## src/rtl/trace_pkg.sv

```systemverilog
// Shared types and constants for the pipeline trace monitor.
package trace_pkg;

  typedef enum logic [1:0] {
    StIdle   = 2'd0,
    StRun    = 2'd1,
    StHalted = 2'd2
  } state_t;

  localparam int unsigned RD_W = 5;
  localparam logic [RD_W-1:0] X0_IDX = 5'd0;

  // A trace entry is {rd, data}.
  function automatic int unsigned entry_w(input int unsigned xlen);
    return xlen + RD_W;
  endfunction

endpackage

```

## src/rtl/trace_fifo.sv

```systemverilog
// Circular trace buffer: overwrite-oldest on full, separate occupancy count, sticky overflow.
module trace_fifo #(
  parameter int unsigned WIDTH = 69,
  parameter int unsigned DEPTH = 16
) (
  input  logic                     clk,
  input  logic                     reset,
  input  logic                     clear,
  input  logic                     push,
  input  logic [WIDTH-1:0]         push_data,
  input  logic                     pop,
  output logic                     head_valid,
  output logic [WIDTH-1:0]         head_data,
  output logic [$clog2(DEPTH):0]   count,
  output logic                     overflow
);

  localparam int unsigned PtrW = $clog2(DEPTH);
  localparam int unsigned CntW = PtrW + 1;

  logic [WIDTH-1:0] mem_q [DEPTH];
  logic [PtrW-1:0]  wr_ptr_q, rd_ptr_q;
  logic [CntW-1:0]  count_q;
  logic             overflow_q;
  logic             full, do_pop, adv_rd;

  assign full   = (count_q == CntW'(DEPTH));
  assign do_pop = pop && (count_q != '0);
  // Read pointer also moves when a push displaces the oldest entry.
  assign adv_rd = do_pop || (push && full);

  always_ff @(posedge clk) begin
    if (push) mem_q[wr_ptr_q] <= push_data;
  end

  always_ff @(posedge clk or posedge reset) begin
    if (reset) begin
      wr_ptr_q   <= '0;
      rd_ptr_q   <= '0;
      count_q    <= '0;
      overflow_q <= 1'b0;
    end else if (clear) begin
      wr_ptr_q   <= '0;
      rd_ptr_q   <= '0;
      count_q    <= '0;
      overflow_q <= 1'b0;
    end else begin
      if (push)   wr_ptr_q <= wr_ptr_q + PtrW'(1);
      if (adv_rd) rd_ptr_q <= rd_ptr_q + PtrW'(1);
      if (push && !full && !do_pop)  count_q <= count_q + CntW'(1);
      else if (do_pop && !push)      count_q <= count_q - CntW'(1);
      if (push && full && !do_pop) overflow_q <= 1'b1;
    end
  end

  assign head_valid = (count_q != '0);
  // Gated so the head reads as zero while empty, including straight after reset.
  assign head_data  = head_valid ? mem_q[rd_ptr_q] : '0;
  assign count      = count_q;
  assign overflow   = overflow_q;

endmodule

```

## src/rtl/pipe_trace_monitor.sv

```systemverilog
// Execution monitor: run/halt FSM, PC-stuck halt detector, cycle/retire counters and
// a trace buffer of architectural register writes.
module pipe_trace_monitor
  import trace_pkg::*;
#(
  parameter int unsigned XLEN        = 64,
  parameter int unsigned DEPTH       = 16,
  parameter int unsigned HALT_CYCLES = 8,
  parameter int unsigned CNT_W       = 32
) (
  input  logic                   clk,
  input  logic                   reset,
  input  logic                   clear,
  input  logic                   en,
  input  logic [XLEN-1:0]        pc,
  input  logic                   wb_valid,
  input  logic [4:0]             wb_rd,
  input  logic [XLEN-1:0]        wb_data,
  input  logic                   pop,
  output logic                   trace_valid,
  output logic [4:0]             trace_rd,
  output logic [XLEN-1:0]        trace_data,
  output logic [$clog2(DEPTH):0] trace_count,
  output logic                   overflow,
  output logic [CNT_W-1:0]       cycle_cnt,
  output logic [CNT_W-1:0]       retire_cnt,
  output logic                   halted
);

  localparam int unsigned EntryW  = entry_w(XLEN);
  localparam int unsigned StableW = $clog2(HALT_CYCLES + 1);
  localparam logic [StableW-1:0] StableMax = StableW'(HALT_CYCLES);

  state_t               state_q, state_d;
  logic [XLEN-1:0]      pc_prev_q;
  logic [StableW-1:0]   stable_q, stable_d;
  logic [CNT_W-1:0]     cycle_q, retire_q;
  logic                 in_run, pc_same, push;
  logic [EntryW-1:0]    head_entry;

  assign in_run  = (state_q == StRun);
  assign pc_same = (pc == pc_prev_q);

  always_comb begin
    state_d  = state_q;
    stable_d = '0;
    if (in_run && pc_same) begin
      stable_d = (stable_q == StableMax) ? stable_q : stable_q + StableW'(1);
    end
    unique case (state_q)
      StIdle:   if (en) state_d = StRun;
      StRun: begin
        if (!en)                         state_d = StIdle;
        else if (stable_d == StableMax)  state_d = StHalted;
      end
      StHalted: begin
        if (!en)          state_d = StIdle;
        else if (!pc_same) state_d = StRun;
      end
      default:  state_d = StIdle;
    endcase
    if (clear) begin
      state_d  = StIdle;
      stable_d = '0;
    end
  end

  always_ff @(posedge clk or posedge reset) begin
    if (reset) begin
      state_q   <= StIdle;
      pc_prev_q <= '0;
      stable_q  <= '0;
      cycle_q   <= '0;
      retire_q  <= '0;
    end else begin
      state_q   <= state_d;
      pc_prev_q <= pc;
      stable_q  <= stable_d;
      if (clear) begin
        cycle_q  <= '0;
        retire_q <= '0;
      end else if (in_run) begin
        if (cycle_q != '1)                retire_q <= retire_q;
        if (cycle_q != '1)                cycle_q  <= cycle_q + CNT_W'(1);
        if (wb_valid && (retire_q != '1)) retire_q <= retire_q + CNT_W'(1);
      end
    end
  end

  assign push = in_run && !clear && wb_valid && (wb_rd != X0_IDX);

  trace_fifo #(
    .WIDTH (EntryW),
    .DEPTH (DEPTH)
  ) u_fifo (
    .clk        (clk),
    .reset      (reset),
    .clear      (clear),
    .push       (push),
    .push_data  ({wb_rd, wb_data}),
    .pop        (pop),
    .head_valid (trace_valid),
    .head_data  (head_entry),
    .count      (trace_count),
    .overflow   (overflow)
  );

  assign trace_rd   = head_entry[XLEN +: 5];
  assign trace_data = head_entry[XLEN-1:0];
  assign cycle_cnt  = cycle_q;
  assign retire_cnt = retire_q;
  assign halted     = (state_q == StHalted);

endmodule

```

## config.mk

```make
export PLATFORM = ihp-sg13g2
export DESIGN_NAME = pipe_trace_monitor
export DESIGN_NICKNAME = d
export VERILOG_FILES = /design/src/rtl/trace_pkg.sv /design/src/rtl/trace_fifo.sv /design/src/rtl/pipe_trace_monitor.sv
export SDC_FILE = /design/constraint.sdc
export NUM_CORES = 1
export LEC_CHECK = 0
export BUFFER_PORTS_ARGS = -buffer_cell sg13g2_buf_2
export CAP_MARGIN = 10
export CORE_ASPECT_RATIO = 1.2
export CORE_MARGIN = 30
export CORE_UTILIZATION = 55
export CTS_BUF_LIST = sg13g2_buf_16
export DETAILED_ROUTE_END_ITERATION = 6
export PLACE_DENSITY = 0.76
export SKIP_CTS_REPAIR_TIMING = 1
export SYNTH_ARGS = -nofsm -noshare
export SYNTH_HDL_FRONTEND = slang
export SYNTH_SLANG_ARGS = --single-unit
export TNS_END_PERCENT = 30
```

## constraint.sdc

```tcl
create_clock -name clk -period 9.1 [get_ports clk]
set_input_delay 0.91 -clock clk [delete_from_list [all_inputs] [get_ports clk]]
set_output_delay 0.91 -clock clk [all_outputs]
set_load 0.02 [all_outputs]
```

## ihp-sg13g2_excerpts/config.mk

```make
# Excerpt of ihp-sg13g2/config.mk
# The design's config.mk overrides what is set with ?=.
export DONT_USE_CELLS += \
sg13g2_lgcp_1 \
sg13g2_sighold \
sg13g2_slgcp_1 \
sg13g2_dfrbp_2
export IO_PLACER_V ?= Metal2
export IO_PLACER_H ?= Metal3
export CORE_MARGIN ?= 17.5
export PLACE_DENSITY ?= 0.65
export MIN_ROUTING_LAYER    ?= Metal2
export MAX_ROUTING_LAYER    ?= Metal5
```

## ihp-sg13g2_excerpts/tech.lef

```lef
# Excerpt of ihp-sg13g2/lef/sg13g2_tech.lef
LAYER Metal1
  TYPE ROUTING ;
  DIRECTION HORIZONTAL ;
  PITCH 0.42 ;
  WIDTH 0.16 ;
END Metal1
LAYER Metal2
  TYPE ROUTING ;
  DIRECTION VERTICAL ;
  PITCH 0.48 ;
  WIDTH 0.20 ;
END Metal2
LAYER Metal3
  TYPE ROUTING ;
  DIRECTION HORIZONTAL ;
  PITCH 0.42 ;
  WIDTH 0.20 ;
END Metal3
LAYER Metal4
  TYPE ROUTING ;
  DIRECTION VERTICAL ;
  PITCH 0.48 ;
  WIDTH 0.20 ;
END Metal4
LAYER Metal5
  TYPE ROUTING ;
  DIRECTION HORIZONTAL ;
  PITCH 0.42 ;
  WIDTH 0.20 ;
END Metal5
# Excerpt of ihp-sg13g2/lef/sg13g2_stdcell.lef
SITE CoreSite
  CLASS CORE ;
  SIZE 0.48 BY 3.78 ;
END CoreSite
```

## ihp-sg13g2_excerpts/setRC.tcl

```tcl
# Excerpt of ihp-sg13g2/setRC.tcl
# Resistance in kohm and capacitance in pF, per um of wire. Final timing uses extracted values instead.
set_layer_rc -layer Metal2 -resistance 2.53519E-03 -capacitance 1.69121E-04
set_layer_rc -layer Metal3 -resistance 1.54329E-03 -capacitance 1.82832E-04
set_layer_rc -layer Metal4 -resistance 6.31424E-04 -capacitance 1.66454E-04
set_layer_rc -layer Metal5 -resistance 6.84051E-04 -capacitance 8.57431E-05
set_wire_rc -signal -resistance 2.07259E-03 -capacitance 1.73072E-04
set_wire_rc -clock -resistance 2.48603E-03 -capacitance 1.44812E-04
```

## ihp-sg13g2_excerpts/cells.lib

```liberty
/* An excerpt, not the whole library; the values are those that the flow read. It holds, for a
   selection of cell families, the type with the most instances after synthesis (run 1). It also
   covers part of the worst setup path after synthesis (run 1). Some of that path's arcs have their
   delay table, with only the index points near the path's slews and loads. Where several tables fit
   an arc's edges, the slowest sets its delay; tables that set no delay on this path are left out.
   Further tables are examples, with their first few index points only. Everything else is left out.
   */
/* ihp-sg13g2/lib/sg13g2_stdcell_typ_1p20V_25C.lib */
library (sg13g2_stdcell_typ_1p20V_25C) {
  delay_model : table_lookup;
  capacitive_load_unit (1,pf);
  leakage_power_unit : "1pW";
  time_unit : "1ns";
  voltage_unit : "1V";
  nom_temperature : 25;
  nom_voltage : 1.2;
  operating_conditions (sg13g2_stdcell_typ_1p20V_25C) {
    process : 1;
    temperature : 25;
    voltage : 1.2;
  }
  lu_table_template (TIMING_DELAY_7x7ds1) {
    variable_1 : input_net_transition;
    variable_2 : total_output_net_capacitance;
  }
  power_lut_template (passive_POWER_7x1ds1) {
    variable_1 : input_transition_time;
  }
  cell (sg13g2_buf_1) {
    area : 7.2576;
    cell_leakage_power : 110.317;
    pin (X) {
      direction : "output";
      function : "A";
      timing () {
        related_pin : "A";
        timing_sense : positive_unate;
        timing_type : combinational;
        cell_rise (TIMING_DELAY_7x7ds1) {
          index_1 ("0.0186, 0.0966");
          index_2 ("0.001, 0.0234, 0.039, 0.0648, 0.108, 0.18");
          values ( \
            "0.0497009, 0.115315, 0.158891, 0.230819, 0.350969, 0.551218", \
            "0.0829743, 0.149228, 0.192875, 0.26469, 0.385024, 0.585176" \
          );
        }
      }
    }
    pin (A) {
      direction : "input";
      capacitance : 0.00226339;
    }
  }
  cell (sg13g2_dfrbpq_1) {
    area : 48.9888;
    cell_leakage_power : 510.516;
    pin (Q) {
      direction : "output";
      function : "IQ";
      timing () {
        related_pin : "CLK";
        timing_sense : non_unate;
        timing_type : rising_edge;
        cell_rise (TIMING_DELAY_7x7ds1) {
          index_1 ("0.0186, 0.0966");
          index_2 ("0.001, 0.0234");
          values ( \
            "0.156312, 0.221556", \
            "0.193883, 0.259702" \
          );
        }
      }
    }
    pin (CLK) {
      direction : "input";
      capacitance : 0.00276968;
      internal_power () {
        rise_power (passive_POWER_7x1ds1) {
          index_1 ("0.0186, 0.0966, 0.174");
          values ( \
            "0.0110468, 0.0106605, 0.0106869" \
          );
        }
      }
    }
    pin (D) {
      direction : "input";
      capacitance : 0.00141962;
    }
    pin (RESET_B) {
      direction : "input";
      capacitance : 0.00508666;
    }
    ff (IQ,IQN) {
      clear : "RESET_B'";
      clocked_on : "CLK";
      next_state : "D";
    }
  }
  cell (sg13g2_mux2_1) {
    area : 18.144;
    cell_leakage_power : 246.339;
    pin (X) {
      direction : "output";
      function : "(!S*A0)+(S*A1)";
    }
    pin (A0) {
      direction : "input";
      capacitance : 0.00278055;
    }
    pin (A1) {
      direction : "input";
      capacitance : 0.00288461;
    }
    pin (S) {
      direction : "input";
      capacitance : 0.00505031;
    }
  }
  cell (sg13g2_mux4_1) {
    area : 38.1024;
    pin (X) {
      direction : "output";
      function : "(A0*(!S0*!S1))+(A1*(S0*!S1))+(A2*(!S0*S1))+(A3*(S0*S1))";
      timing () {
        related_pin : "A3";
        timing_sense : positive_unate;
        timing_type : combinational;
        cell_fall (TIMING_DELAY_7x7ds1) {
          index_1 ("0.0186, 0.0966");
          index_2 ("0.001, 0.0234, 0.039");
          values ( \
            "0.171646, 0.252591, 0.292632", \
            "0.202228, 0.283032, 0.323331" \
          );
        }
      }
      timing () {
        related_pin : "S0";
        timing_sense : negative_unate;
        timing_type : combinational;
        when : "(A2 * !A3 * S1)";
        cell_fall (TIMING_DELAY_7x7ds1) {
          index_1 ("0.3294, 0.6408");
          index_2 ("0.001, 0.0234");
          values ( \
            "0.296848, 0.377372", \
            "0.352369, 0.433161" \
          );
        }
      }
    }
    pin (A0) {
      direction : "input";
      capacitance : 0.0027824;
    }
    pin (A1) {
      direction : "input";
      capacitance : 0.00275974;
    }
    pin (A2) {
      direction : "input";
      capacitance : 0.00278105;
    }
    pin (A3) {
      direction : "input";
      capacitance : 0.00284281;
    }
    pin (S0) {
      direction : "input";
      capacitance : 0.00824878;
    }
    pin (S1) {
      direction : "input";
      capacitance : 0.00501805;
    }
  }
  cell (sg13g2_nor2b_1) {
    area : 9.072;
    pin (Y) {
      direction : "output";
      function : "!(A+!B_N)";
      timing () {
        related_pin : "B_N";
        timing_sense : positive_unate;
        timing_type : combinational;
        cell_fall (TIMING_DELAY_7x7ds1) {
          index_1 ("0.0186, 0.0966");
          index_2 ("0.001, 0.0234");
          values ( \
            "0.0589287, 0.112919", \
            "0.0923238, 0.147495" \
          );
        }
      }
    }
    pin (A) {
      direction : "input";
      capacitance : 0.00292348;
    }
    pin (B_N) {
      direction : "input";
      capacitance : 0.00226593;
    }
  }
  cell (sg13g2_xor2_1) {
    area : 14.5152;
    cell_leakage_power : 184.817;
    pin (X) {
      direction : "output";
      function : "(A^B)";
    }
    pin (A) {
      direction : "input";
      capacitance : 0.00574527;
    }
    pin (B) {
      direction : "input";
      capacitance : 0.00513561;
    }
  }
}
```

=== The excerpt's cells in the synthesized netlist (run 1) ===
{| class="wikitable"
|+ Cells by type
! library cell !! number !! total area (µm²)
|-
| dfrbpq_1 || 1252 || 61334.0
|-
| mux2_1 || 1108 || 20103.6
|-
| mux4_1 || 345 || 13145.3
|-
| buf_1 || 258 || 1872.5
|-
| xor2_1 || 82 || 1190.2
|-
| nor2b_1 || 74 || 671.3
|-
| other types (32) || 603 || 7439.0
|-
| total || 3722 || 105755.9
|}

=== Worst setup path after synthesis (run 1), arc by arc ===
Ideal clock, no wire load.

* Path type: reg-to-output
* Launch clock arrival: 0.0000 ns

{| class="wikitable"
|+ Arc by arc
! library cell !! pins !! transitions !! input slew (ns) !! output load (pF) !! arc delay (ns)
|-
| dfrbpq_1 || CLK->Q || rise->rise || 0.0000 || 0.0023 || 0.1511
|-
| buf_1 || A->X || rise->rise || 0.0221 || 0.0072 || 0.0695
|-
| buf_1 || A->X || rise->rise || 0.0397 || 0.0160 || 0.1029
|-
| buf_1 || A->X || rise->rise || 0.0749 || 0.0983 || 0.3485
|-
| mux4_1 || S0->X || rise->fall || 0.4060 || 0.0028 || 0.3170
|-
| mux4_1 || A3->X || fall->fall || 0.0460 || 0.0022 || 0.1868
|-
| nor2b_1 || B_N->Y || fall->fall || 0.0443 || 0.0200 || 0.1161
|}

* Arrival: 1.2920 ns
* Data required time: 8.1900 ns
* Path slack: 6.8980 ns

==> results of run 1 <==
-- metrics by stage --
stage                     total power [uW]  worst slack (ps)  hold WS (ps)  utilization  area, sq um
after detailed placement             10100              4930           298        0.596       114000
final                                15000              4820           298        0.646       124000
after floorplan                       9590              5460           298            -       114000
after global routing                 15400              4530           320        0.646       124000
after global placement               10100              4980           296        0.596       114000
after CTS                            15100              4700           305        0.646       124000
-- logic make-up (layout without fill, tap and decap cells) --
family	count (synthesis)	after routing
DFF	1252	1252
other	1	1104
buffers and inverters	474	985
AOI/OAI and AO/OA	52	52
and+or+nand+nor	369	369
xor gates and xnor gates	121	121
muxes	1453	1453
-- path summary, 6_finish.rpt --
kind	to	from	slack (ps)
worst max register to register	u_fifo.mem_q[12][41]$_DFFE_PP_	state_q[1]$_DFFE_PP0P_	5700
worst min register to register	u_fifo.overflow$_DFFE_PP0P_	u_fifo.overflow$_DFFE_PP0P_	300
worst min-delay path	u_fifo.overflow$_DFFE_PP0P_	u_fifo.overflow$_DFFE_PP0P_	300
max in group asynchronous	cycle_cnt[20]$_DFFE_PP0P_	reset	6830
worst max-delay path	trace_data[36]	u_fifo.rd_ptr_q[1]$_DFFE_PP0P_	4820
min in group asynchronous	cycle_cnt[3]$_DFFE_PP0P_	reset	850
-- flip-flops by register name (all words and copies together), names as in the netlist --
signal,cells
state_q,2
u_fifo.count,5
u_fifo.mem_q,1104
u_fifo.overflow,1
u_fifo.rd_ptr_q,4
stable_q,4
u_fifo.wr_ptr_q,4
retire_cnt,32
cycle_cnt,32
pc_prev_q,64
-- area by class of cell --
| type | count | area, sq um | share of cell area |
|---|---|---|---|
| Clock inverter | 1 | 10.9 | 0.0000878 |
| Timing Repair Buffer | 750 | 5950 | 0.0480 |
| Sequential cell | 1252 | 61300 | 0.495 |
| Clock buffer | 209 | 9480 | 0.0765 |
| Multi-Input combinational cell | 1995 | 39000 | 0.315 |
| Inverter | 25 | 138 | 0.00111 |
| Tie cell | 1104 | 8010 | 0.0646 |
-- layer usage --
| layer | share of wire | routed length (um) | up-vias |
|---|---|---|---|
| Metal1 | - | - | 17025 |
| Metal3 | 0.45 | 87100 | 287 |
| Metal4 | 0.0094 | 1820 | 0 |
| Metal5 | 0 | 0 | - |
| Metal2 | 0.54 | 104000 | 15306 |
-- critical path: stages, from the launching register on --
cell      delay (ps)
dfrbpq_1         310
buf_1            290
buf_1            260
buf_1            300
buf_1            240
buf_1            200
buf_1            250
buf_1            240
buf_1            270
mux4_1           190
mux4_1           210
nor2b_1           90
buf_2            110
-- cell usage after synthesis, drive strengths merged --
master	n	share of area
mux2	1108	0.19
nor2	90	0.0066
inv	25	0.0013
nand4	25	0.0026
xnor2	39	0.0054
and3	9	0.0011
tiehi	1	0.000069
a221oi	3	0.00041
buf	449	0.050
or2	5	0.00043
a21oi	33	0.0028
or3	5	0.00060
nand3	39	0.0033
a21o	4	0.00048
nand3b	1	0.00012
nor4	30	0.0034
xor2	82	0.011
and2	11	0.00094
a22oi	1	0.00010
nand2	26	0.0018
or4	2	0.00027
dfrbpq	1252	0.58
and4	16	0.0022
nor3	31	0.0030
nand2b	3	0.00026
o21ai	11	0.00094
nor2b	76	0.0066
mux4	345	0.12
-- power groups by stage --
| stage | logic, uW | registers [uW] | clock network (uW) |
|---|---|---|---|
| 2_1_floorplan | 1830 | 7750 | 0 |
| 4_1_cts | 2340 | 7720 | 5020 |
| 6_report | 2310 | 7720 | 5010 |
| 5_1_grt | 2450 | 7730 | 5210 |
| 3_5_place_dp | 2330 | 7770 | 0 |
| 3_3_place_gp | 2320 | 7770 | 0 |
==> impl_results.md, run 1 <==
- Status: complete, but fails checks
- Failing checks: max-fanout violations
- Syn avg cell area: 28.4 sq um
- Core area: 192,000 sq um
- Worst-path fanout max: 8
- Mapped Area: 106,000 sq um
- DRC: 0
- Final Hold Fails: 0
- Grt ovf: 0
- GPL Wtd Cong: 0.535
- Sequential fraction of design power: 0.513
- Metal3 global-route usage: 0.162
- Final ANT Viol Nets: 0
- Maximum VDD drop: 0.00304 V
- Pins over their fanout limit: 1
- Cell Int Power: 12,400 uW
- Sw frac: 0.175
- Most common cell after layout, fill and taps aside: dfrbpq_1
- Horiz. Die Dim: 460 um
- Ratio of cells with drive above 1 in the final layout: 0.0965
- Setup crit start kind: register
- Ant diodes: 0
- Leak pwr: 5.15 uW
- Setup violations, final: 0
- Max_cap viols: 0
- TritonRoute pass-1 iters: 5
- Critical Path RT: 8190 ps
- Largest net degree at the start of global routing: 17
- YS warnings: 1
- Psw: 2640 uW
- PD cells: 121 nW/um^2
- Placement Rows: 127
- Yosys cell types: 38
- XOR/XNOR share of the synthesized area: 0.0166
- Largest family of logic cells by synthesized area: multiplexers
- Fin. max-slew vios: 0
- Post-layout nets: 5,473
- Hold depth: 2
- Worst path arrival time: 3370 ps
- Mux share of post-synthesis cell area: 0.314
- GR Util All Layers: 0.0985
- Commonest cells after routing, fill and taps aside: dfrbpq_1 (1,252), mux2_1 (1,108), tiehi (1,104)
- Clk pin slew, worst setup/hold paths: 20 ps
- Complex-gate fraction of the synthesized area: 0.00477
- Post-Route WL: 193 mm
- Fmax: 233 MHz
- Tap Cells: 0
- Die Ht: 540 um
- Starting Density: 0.551
- Area grow syn2layout: 17.2%
- Initial antenna violation count: 0
- # H-tree levels: 5
- Clk Latency, worst-skew pair: 420 ps
- Sequential fraction of the synthesis area: 0.580
- Skew final: 15.4 ps
- Final std cells w/o fill: 5,336
- Final Cycle Share: 0.471
- Worst rel slew slack: 0.430
- Root Buffer: buf_16
- Dpl cells: 5,126
- Worst hold path type: reg -> reg
- Comb power frac: 0.154
- Post-synthesis simple-gate area fraction: 0.0331
- Number of DRC markers in iteration 0: 1,369
- CTS Sinks: 1,252
- DIE AREA: 249,000 sq um
- TritonCTS clock tree: built
- PortBufs: 279
- Global Route Metal4 Usage: 0
- Setup_tns: 0 ps
- Wirelength per Cell: 36.2 um
- Global routing usage on Metal2: 0.238
- Cts bufs inserted: 206
- Vias per Instance: 6.11
- Vias: 32,618
- Longest Clk Path Bufs: 4
- Post-synthesis register bit count: 1,252
- Post-Synthesis Cells: 3,722
- Clk network pwr share: 0.333
- IO Pins: 280
- Slew @ Worst Pin: 1430 ps
- Vias in the first global route: 36,199
- Minimum clock period: 4280 ps
- RSZ-0062 raised after global routing: false
- First-pass GRT wire length: 287 mm
- Crit path kind: reg -> out
- Dpl hpwl: 144 mm
- GR peak layer: Metal2
- # fillers: 8,273
- Crit path capture type: output port
- Reg2Reg Depth: 9
(Power assumes the default switching activity.)
==> run 2, diff against run 1 <==
- ABC_AREA: unset -> 1
- clock period: 9.1 -> 4.2 ns (I/O delays scaled with it)
==> impl_results.md, run 2 <==
- Number of DRC markers in iteration 0: 3,316
- Crit path capture type: register
- Mapped Area: 106,000 sq um
- Failing checks: max-fanout violations
- Starting Density: 0.552
- Root Buffer: buf_16
- # fillers: 9,256
- Dpl cells: 8,196
- Initial antenna violation count: 0
- Final Hold Fails: 0
- Yosys top cell area share: 0.578
- Hold Crit Start: pc[42]
- PD cells: 251 nW/um^2
- Flop-to-flop setup slack: 210 ps
- Synth cell count leaders: nand2_1 (1,398), dfrbpq_1 (1,252), o21ai_1 (1,125)
- Vias in the first global route: 50,173
- TritonRoute pass-1 iters: 5
- Max_cap viols: 0
- TritonCTS clock tree: built
- Horiz. Die Dim: 461 um
- YS warnings: 1
- Crit path kind: reg -> reg
- # H-tree levels: 5
- Crit path cell chain: inv_2, nor3_2, nand4_1, nor3_2, nand4_1, nor3_2, nand4_1, nor3_2, nand4_1, nor3_2, nand4_1, nor3_2, nand4_1, nand2_2, buf_1, buf_1, nand3_1, nand2_1
- Sequential fraction of the synthesis area: 0.578
- First-pass GRT wire length: 354 mm
- Ratio of cells with drive above 1 in the final layout: 0.0684
- Hold depth: 1
- IO Pins: 280
- Die Ht: 541 um
- CTS Sinks: 1,252
- Core area: 192,000 sq um
- Largest net degree at the start of global routing: 17
- Critical path's top delay family: simple AND/OR/NAND/NOR gates
- GPL Wtd Cong: 0.541
- Final ANT Viol Nets: 0
- Worst-path fanout max: 8
- Status: complete, but fails checks
- Post-synthesis register bit count: 1,252
- Critical Path RT: 4490 ps
- Area grow syn2layout: 21.5%
- Most common cell after layout, fill and taps aside: nand2_1
- Yosys cell types: 33
- Worst rel slew slack: 0.668
- Longest Clk Path Bufs: 4
- RR Startpoint: retire_cnt[2]$_DFFE_PP0P_
- Setup crit start kind: register
- Worst path arrival time: 4280 ps
- Stages on worst setup path: 18
- Fmax: 250 MHz
- Metal4 WL: 11.2 mm
- Reg-to-Reg End: retire_cnt[25]$_DFFE_PP0P_
- Worst hold path type: in -> reg
- Final Cycle Share: 0.951
- Post-Route WL: 237 mm
- Minimum clock period: 3990 ps
- Clk pin slew, worst setup/hold paths: 20 ps
- Post-layout nets: 8,606
- DRC: 0
- Placement Rows: 127
- Cell taking the most area after synthesis: dfrbpq_1
- Top flop regs: u_fifo.mem_q (1104), pc_prev_q (64)
- Largest cells by area after synthesis: dfrbpq_1 (58%), o21ai_1 (9.6%), nand2_1 (9.6%), nand3_1 (6.5%), nand2b_1 (4.7%)
- Most common flop cell mapped by yosys: dfrbpq_1
- Cts bufs inserted: 206
- Pins over their fanout limit: 1
- Setup_tns: 0 ps
- Clk Latency, worst-skew pair: 420 ps
- WP buf/inv: 3
- Slew @ Worst Pin: 833 ps
- Final std cells w/o fill: 8,469
- Hold endpoint: pc_prev_q[42]$_DFF_PP0_
- Wirelength per Cell: 28.0 um
- Commonest cells after routing, fill and taps aside: nand2_1 (1,398), dfrbpq_1 (1,252), o21ai_1 (1,125)
- Setup violations, final: 0
- Reg2Reg Depth: 18
- Post-Synthesis Cells: 6,533
- Ant diodes: 0
- Syn avg cell area: 16.2 sq um
- Worst hold slack: 118 ps
- Slowest-stage cell, CP: nand4_1
- Leak pwr: 4.71 uW
- Biggest register: u_fifo.mem_q
- DIE AREA: 249,000 sq um
- Grt ovf: 0
- Dpl hpwl: 175 mm
- Fin. max-slew vios: 0
- Top-count cell post-synth: nand2_1
- WL Metal2: 121 mm
- Tap Cells: 0
- Vias per Instance: 6.01
- Vias: 50,939
- Max reg flops: 1,104
- Metal3 WL: 105 mm
- PortBufs: 279
- Max stage delay on crit path: 340 ps
- Maximum VDD drop: 0.0110 V
- GR Util All Layers: 0.117
- Skew final: 12.6 ps
## run 2: cell types whose count changed after synthesis, moves of 104 or more
cell,change
a21oi_1,+229
mux2_1,-1107
mux4_1,-345
nand2_1,+1372
buf_1,+316
nand3_1,+720
nand2b_1,+552
o21ai_1,+1114
inv_1,+129
a22oi_1,+104
## run 2: worst register-to-register path: cells and delay by family, from the launching register on
kind          cells  stage delay (ps)
buf+inv           3              410
flops             1              250
simple gates     15             3200
## run 2: metrics by stage
stage          setup WS, ps  instance area [sq um]  utilization  power (uW)
2_1_floorplan          1050                 114000            -       19800
3_3_place_gp            836                 118000        0.616       21400
3_5_place_dp            534                 118000        0.616       21500
4_1_cts                 507                 128000        0.666       32300
5_1_grt                -126                 129000        0.671       33300
6_report                207                 129000        0.671       32300
## run 2: power breakdown
group	total, uW	switching, uW	internal (uW)
clock network	10900	3640	7240
registers	16900	162	16800
logic	4520	3020	1490
total	32300	6820	25500
## run 2: how the worst max path moves through the flow
stage	slack [ps]	to	start
floorplan	1050	cycle_cnt[0]$_DFFE_PP0P_	reset
global placement	840	retire_cnt[22]$_DFFE_PP0P_	retire_cnt[1]$_DFFE_PP0P_
detailed placement	530	retire_cnt[24]$_DFFE_PP0P_	retire_cnt[2]$_DFFE_PP0P_
CTS	510	retire_cnt[23]$_DFFE_PP0P_	retire_cnt[2]$_DFFE_PP0P_
global route	-130	retire_cnt[25]$_DFFE_PP0P_	retire_cnt[2]$_DFFE_PP0P_
finish	210	retire_cnt[25]$_DFFE_PP0P_	retire_cnt[2]$_DFFE_PP0P_
## run 2: layout make-up
| type | instances | area [sq um] | area share |
|---|---|---|---|
| clock buffer | 209 | 9480 | 0.0735 |
| clock inverter | 1 | 10.9 | 0.0000844 |
| inverter | 154 | 840 | 0.00652 |
| multi-input combinational | 4527 | 39200 | 0.304 |
| sequential | 1252 | 61300 | 0.476 |
| tie | 1104 | 8010 | 0.0621 |
| timing repair buffer | 1222 | 10000 | 0.0777 |
## run 2: logic make-up (layout without fill, tap and decap cells)
family	count (synthesis)	count (layout)	synth area share
other cells	1	1104	0.0000684
simple gates	2959	2959	0.230
flops	1252	1252	0.578
compound gates	1495	1495	0.130
xor+xnor	72	72	0.00985
buf+inv	753	1586	0.0519
mux	1	1	0.000171
## run 2: per-layer routing
metal   GRT usage  vias to the layer above  part of all wire
Metal2      0.283                    23716              0.51
Metal4    0.00304                       18             0.047
Metal3      0.189                     1624              0.44
Metal5          0                        -           0.00041
Metal1          -                    25581                 -
==> run 3, diff against run 2 <==
- ABC_AREA: 1 -> unset
- PLACE_DENSITY: 0.76 -> 0.83
==> impl_results.md, run 3 (synthesis gave the netlist of run 1 again) <==
- Initial antenna violation count: 0
- Ant diodes: 0
- Pins over their fanout limit: 1
- DIE AREA: 249,000 sq um
- Final ANT Viol Nets: 0
- Fmax: 337 MHz
- Placement Rows: 127
- Vias per Instance: 6.18
- RSZ-0062 raised after global routing: false
- Crit path kind: reg -> out
- Max reg flops: 1,104
- Clk pin slew, worst setup/hold paths: 20 ps
- Worst rel slew slack: 0.553
- Setup violations, final: 0
- Slowest-stage cell, CP: nor2_1
- Skew final: 16.7 ps
- Fin. max-slew vios: 0
- Worst hold path type: in -> reg
- WP buf/inv: 3
- Worst-path fanout max: 8
- Longest Clk Path Bufs: 4
- Die Ht: 540 um
- Wirelength per Cell: 36.2 um
- Post-layout nets: 5,575
- DRC: 0
- # fillers: 8,012
- Cell repeated most along the worst path: buf_2
- Horiz. Die Dim: 460 um
- Root Buffer: buf_16
- Critical path's top delay family: simple AND/OR/NAND/NOR gates
- Final Cycle Share: 0.706
- Setup_tns: 0 ps
- Maximum VDD drop: 0.0130 V
- Cts bufs inserted: 206
- Final Hold Fails: 0
- Crit path capture type: output port
- GPL Wtd Cong: 0.530
- Setup crit start kind: register
- CTS Sinks: 1,252
- Vias in the first global route: 36,469
- Area grow syn2layout: 18.6%
- Post-Route WL: 197 mm
- Leak pwr: 5.12 uW
- TritonCTS clock tree: built
- Top flop regs: u_fifo.mem_q (1104), pc_prev_q (64)
- Pre-CTS setup slack: 1390 ps
- Vias: 33,599
- Ratio of cells with drive above 1 in the final layout: 0.103
- Number of DRC markers in iteration 0: 1,498
- IO Pins: 280
- PortBufs: 279
- First-pass GRT wire length: 288 mm
- Starting Density: 0.551
- Most common cell after layout, fill and taps aside: dfrbpq_1
- Status: complete, but fails checks
- Max_cap viols: 0
- Largest net degree at the start of global routing: 17
- Core area: 192,000 sq um
- PnR worst setup slack: 1230 ps
- TritonRoute pass-1 iters: 4
- Worst hold slack: 181 ps
- Failing checks: max-fanout violations
- Critical Path RT: 3780 ps
- Worst path arrival time: 2550 ps
- Max stage delay on crit path: 850 ps
- PD cells: 261 nW/um^2
- Dpl hpwl: 143 mm
- Biggest register: u_fifo.mem_q
- Slew @ Worst Pin: 1120 ps
- Tap Cells: 0
- Grt ovf: 0
- Clk Latency, worst-skew pair: 430 ps
- Crit path cell chain: or4_1, nor2_1, buf_2, buf_1, nor2b_1, buf_2
- Commonest cells after routing, fill and taps aside: dfrbpq_1 (1,252), mux2_1 (1,108), tiehi (1,104)
- Minimum clock period: 2970 ps
- GR Util All Layers: 0.0986
- # H-tree levels: 5
## run 3: changes by cell type in the layout (fill, tap and decap cells not counted), moves of 28 or more
| cell | before | now |
|---|---|---|
| nor2b_1 | 17 | 74 |
| mux2_1 | 1 | 1108 |
| nand2b_1 | 555 | 3 |
| a22oi_1 | 105 | 1 |
| nand2_2 | 42 | 0 |
| nand3_1 | 759 | 39 |
| buf_1 | 848 | 462 |
| inv_1 | 153 | 24 |
| nand2_1 | 1398 | 26 |
| a21oi_1 | 262 | 33 |
| xnor2_1 | 11 | 39 |
| mux4_1 | 0 | 345 |
| o21ai_1 | 1125 | 11 |
| nor3_1 | 56 | 26 |
## run 3: worst paths after layout
kind                                        startpoint                            end  slack, ps  cells after the start
max                        u_fifo.count[2]$_DFFE_PP0P_                 trace_data[42]       1230                      6
min                                                 en         state_q[1]$_DFFE_PP0P_        180                      2
max reg2reg                     state_q[0]$_DFFE_PP0P_  u_fifo.mem_q[11][6]$_DFFE_PP_       1470                      8
min reg2reg                      stable_q[0]$_DFF_PP0_          stable_q[0]$_DFF_PP0_        310                      1
max in group asynchronous                        reset     retire_cnt[25]$_DFFE_PP0P_       2850                      7
min in group asynchronous                        reset      cycle_cnt[24]$_DFFE_PP0P_        480                      3
## run 3: area by class of cell
cell class | count | area [sq um] | share of cell area
Timing Repair Buffer | 852 | 7430 | 0.0592
Tie cell | 1104 | 8010 | 0.0639
Clock inverter | 1 | 10.9 | 0.0000868
Multi-Input combinational cell | 1995 | 39000 | 0.311
Sequential cell | 1252 | 61300 | 0.489
Clock buffer | 209 | 9480 | 0.0756
Inverter | 25 | 138 | 0.00110
## run 3: layer usage
layer	vias up	global-route usage	wire, um
Metal1	17248	-	-
Metal2	15926	0.244	109000
Metal3	423	0.157	84700
Metal4	2	0.00202	3340
Metal5	-	0	40
## run 3: worst reg2reg max path: stages, from the launching register on
cell and delay (ps):
dfrbpq_1 210, nor2b_2 180, nand3_1 240, nor2_2 240
nand3_1 370, nor2_2 420, buf_1 340, buf_1 370
mux2_1 260
## run 3: power by group
part / internal (uW) / switching, uW
logic: 3110 / 2010
clock network: 7240 / 3610
registers: 16600 / 147
## run 3: stage by stage
stage / util / power [uW] / cell area [sq um] / instances
finish: 0.653 / 32700 / 125000 / 5438
global placement: 0.599 / 21900 / 115000 / 5164
floorplan: - / 20800 / 114000 / 4825
CTS: 0.648 / 32700 / 124000 / 5374
detailed placement: 0.599 / 22000 / 115000 / 5164
global route: 0.653 / 33500 / 125000 / 5438
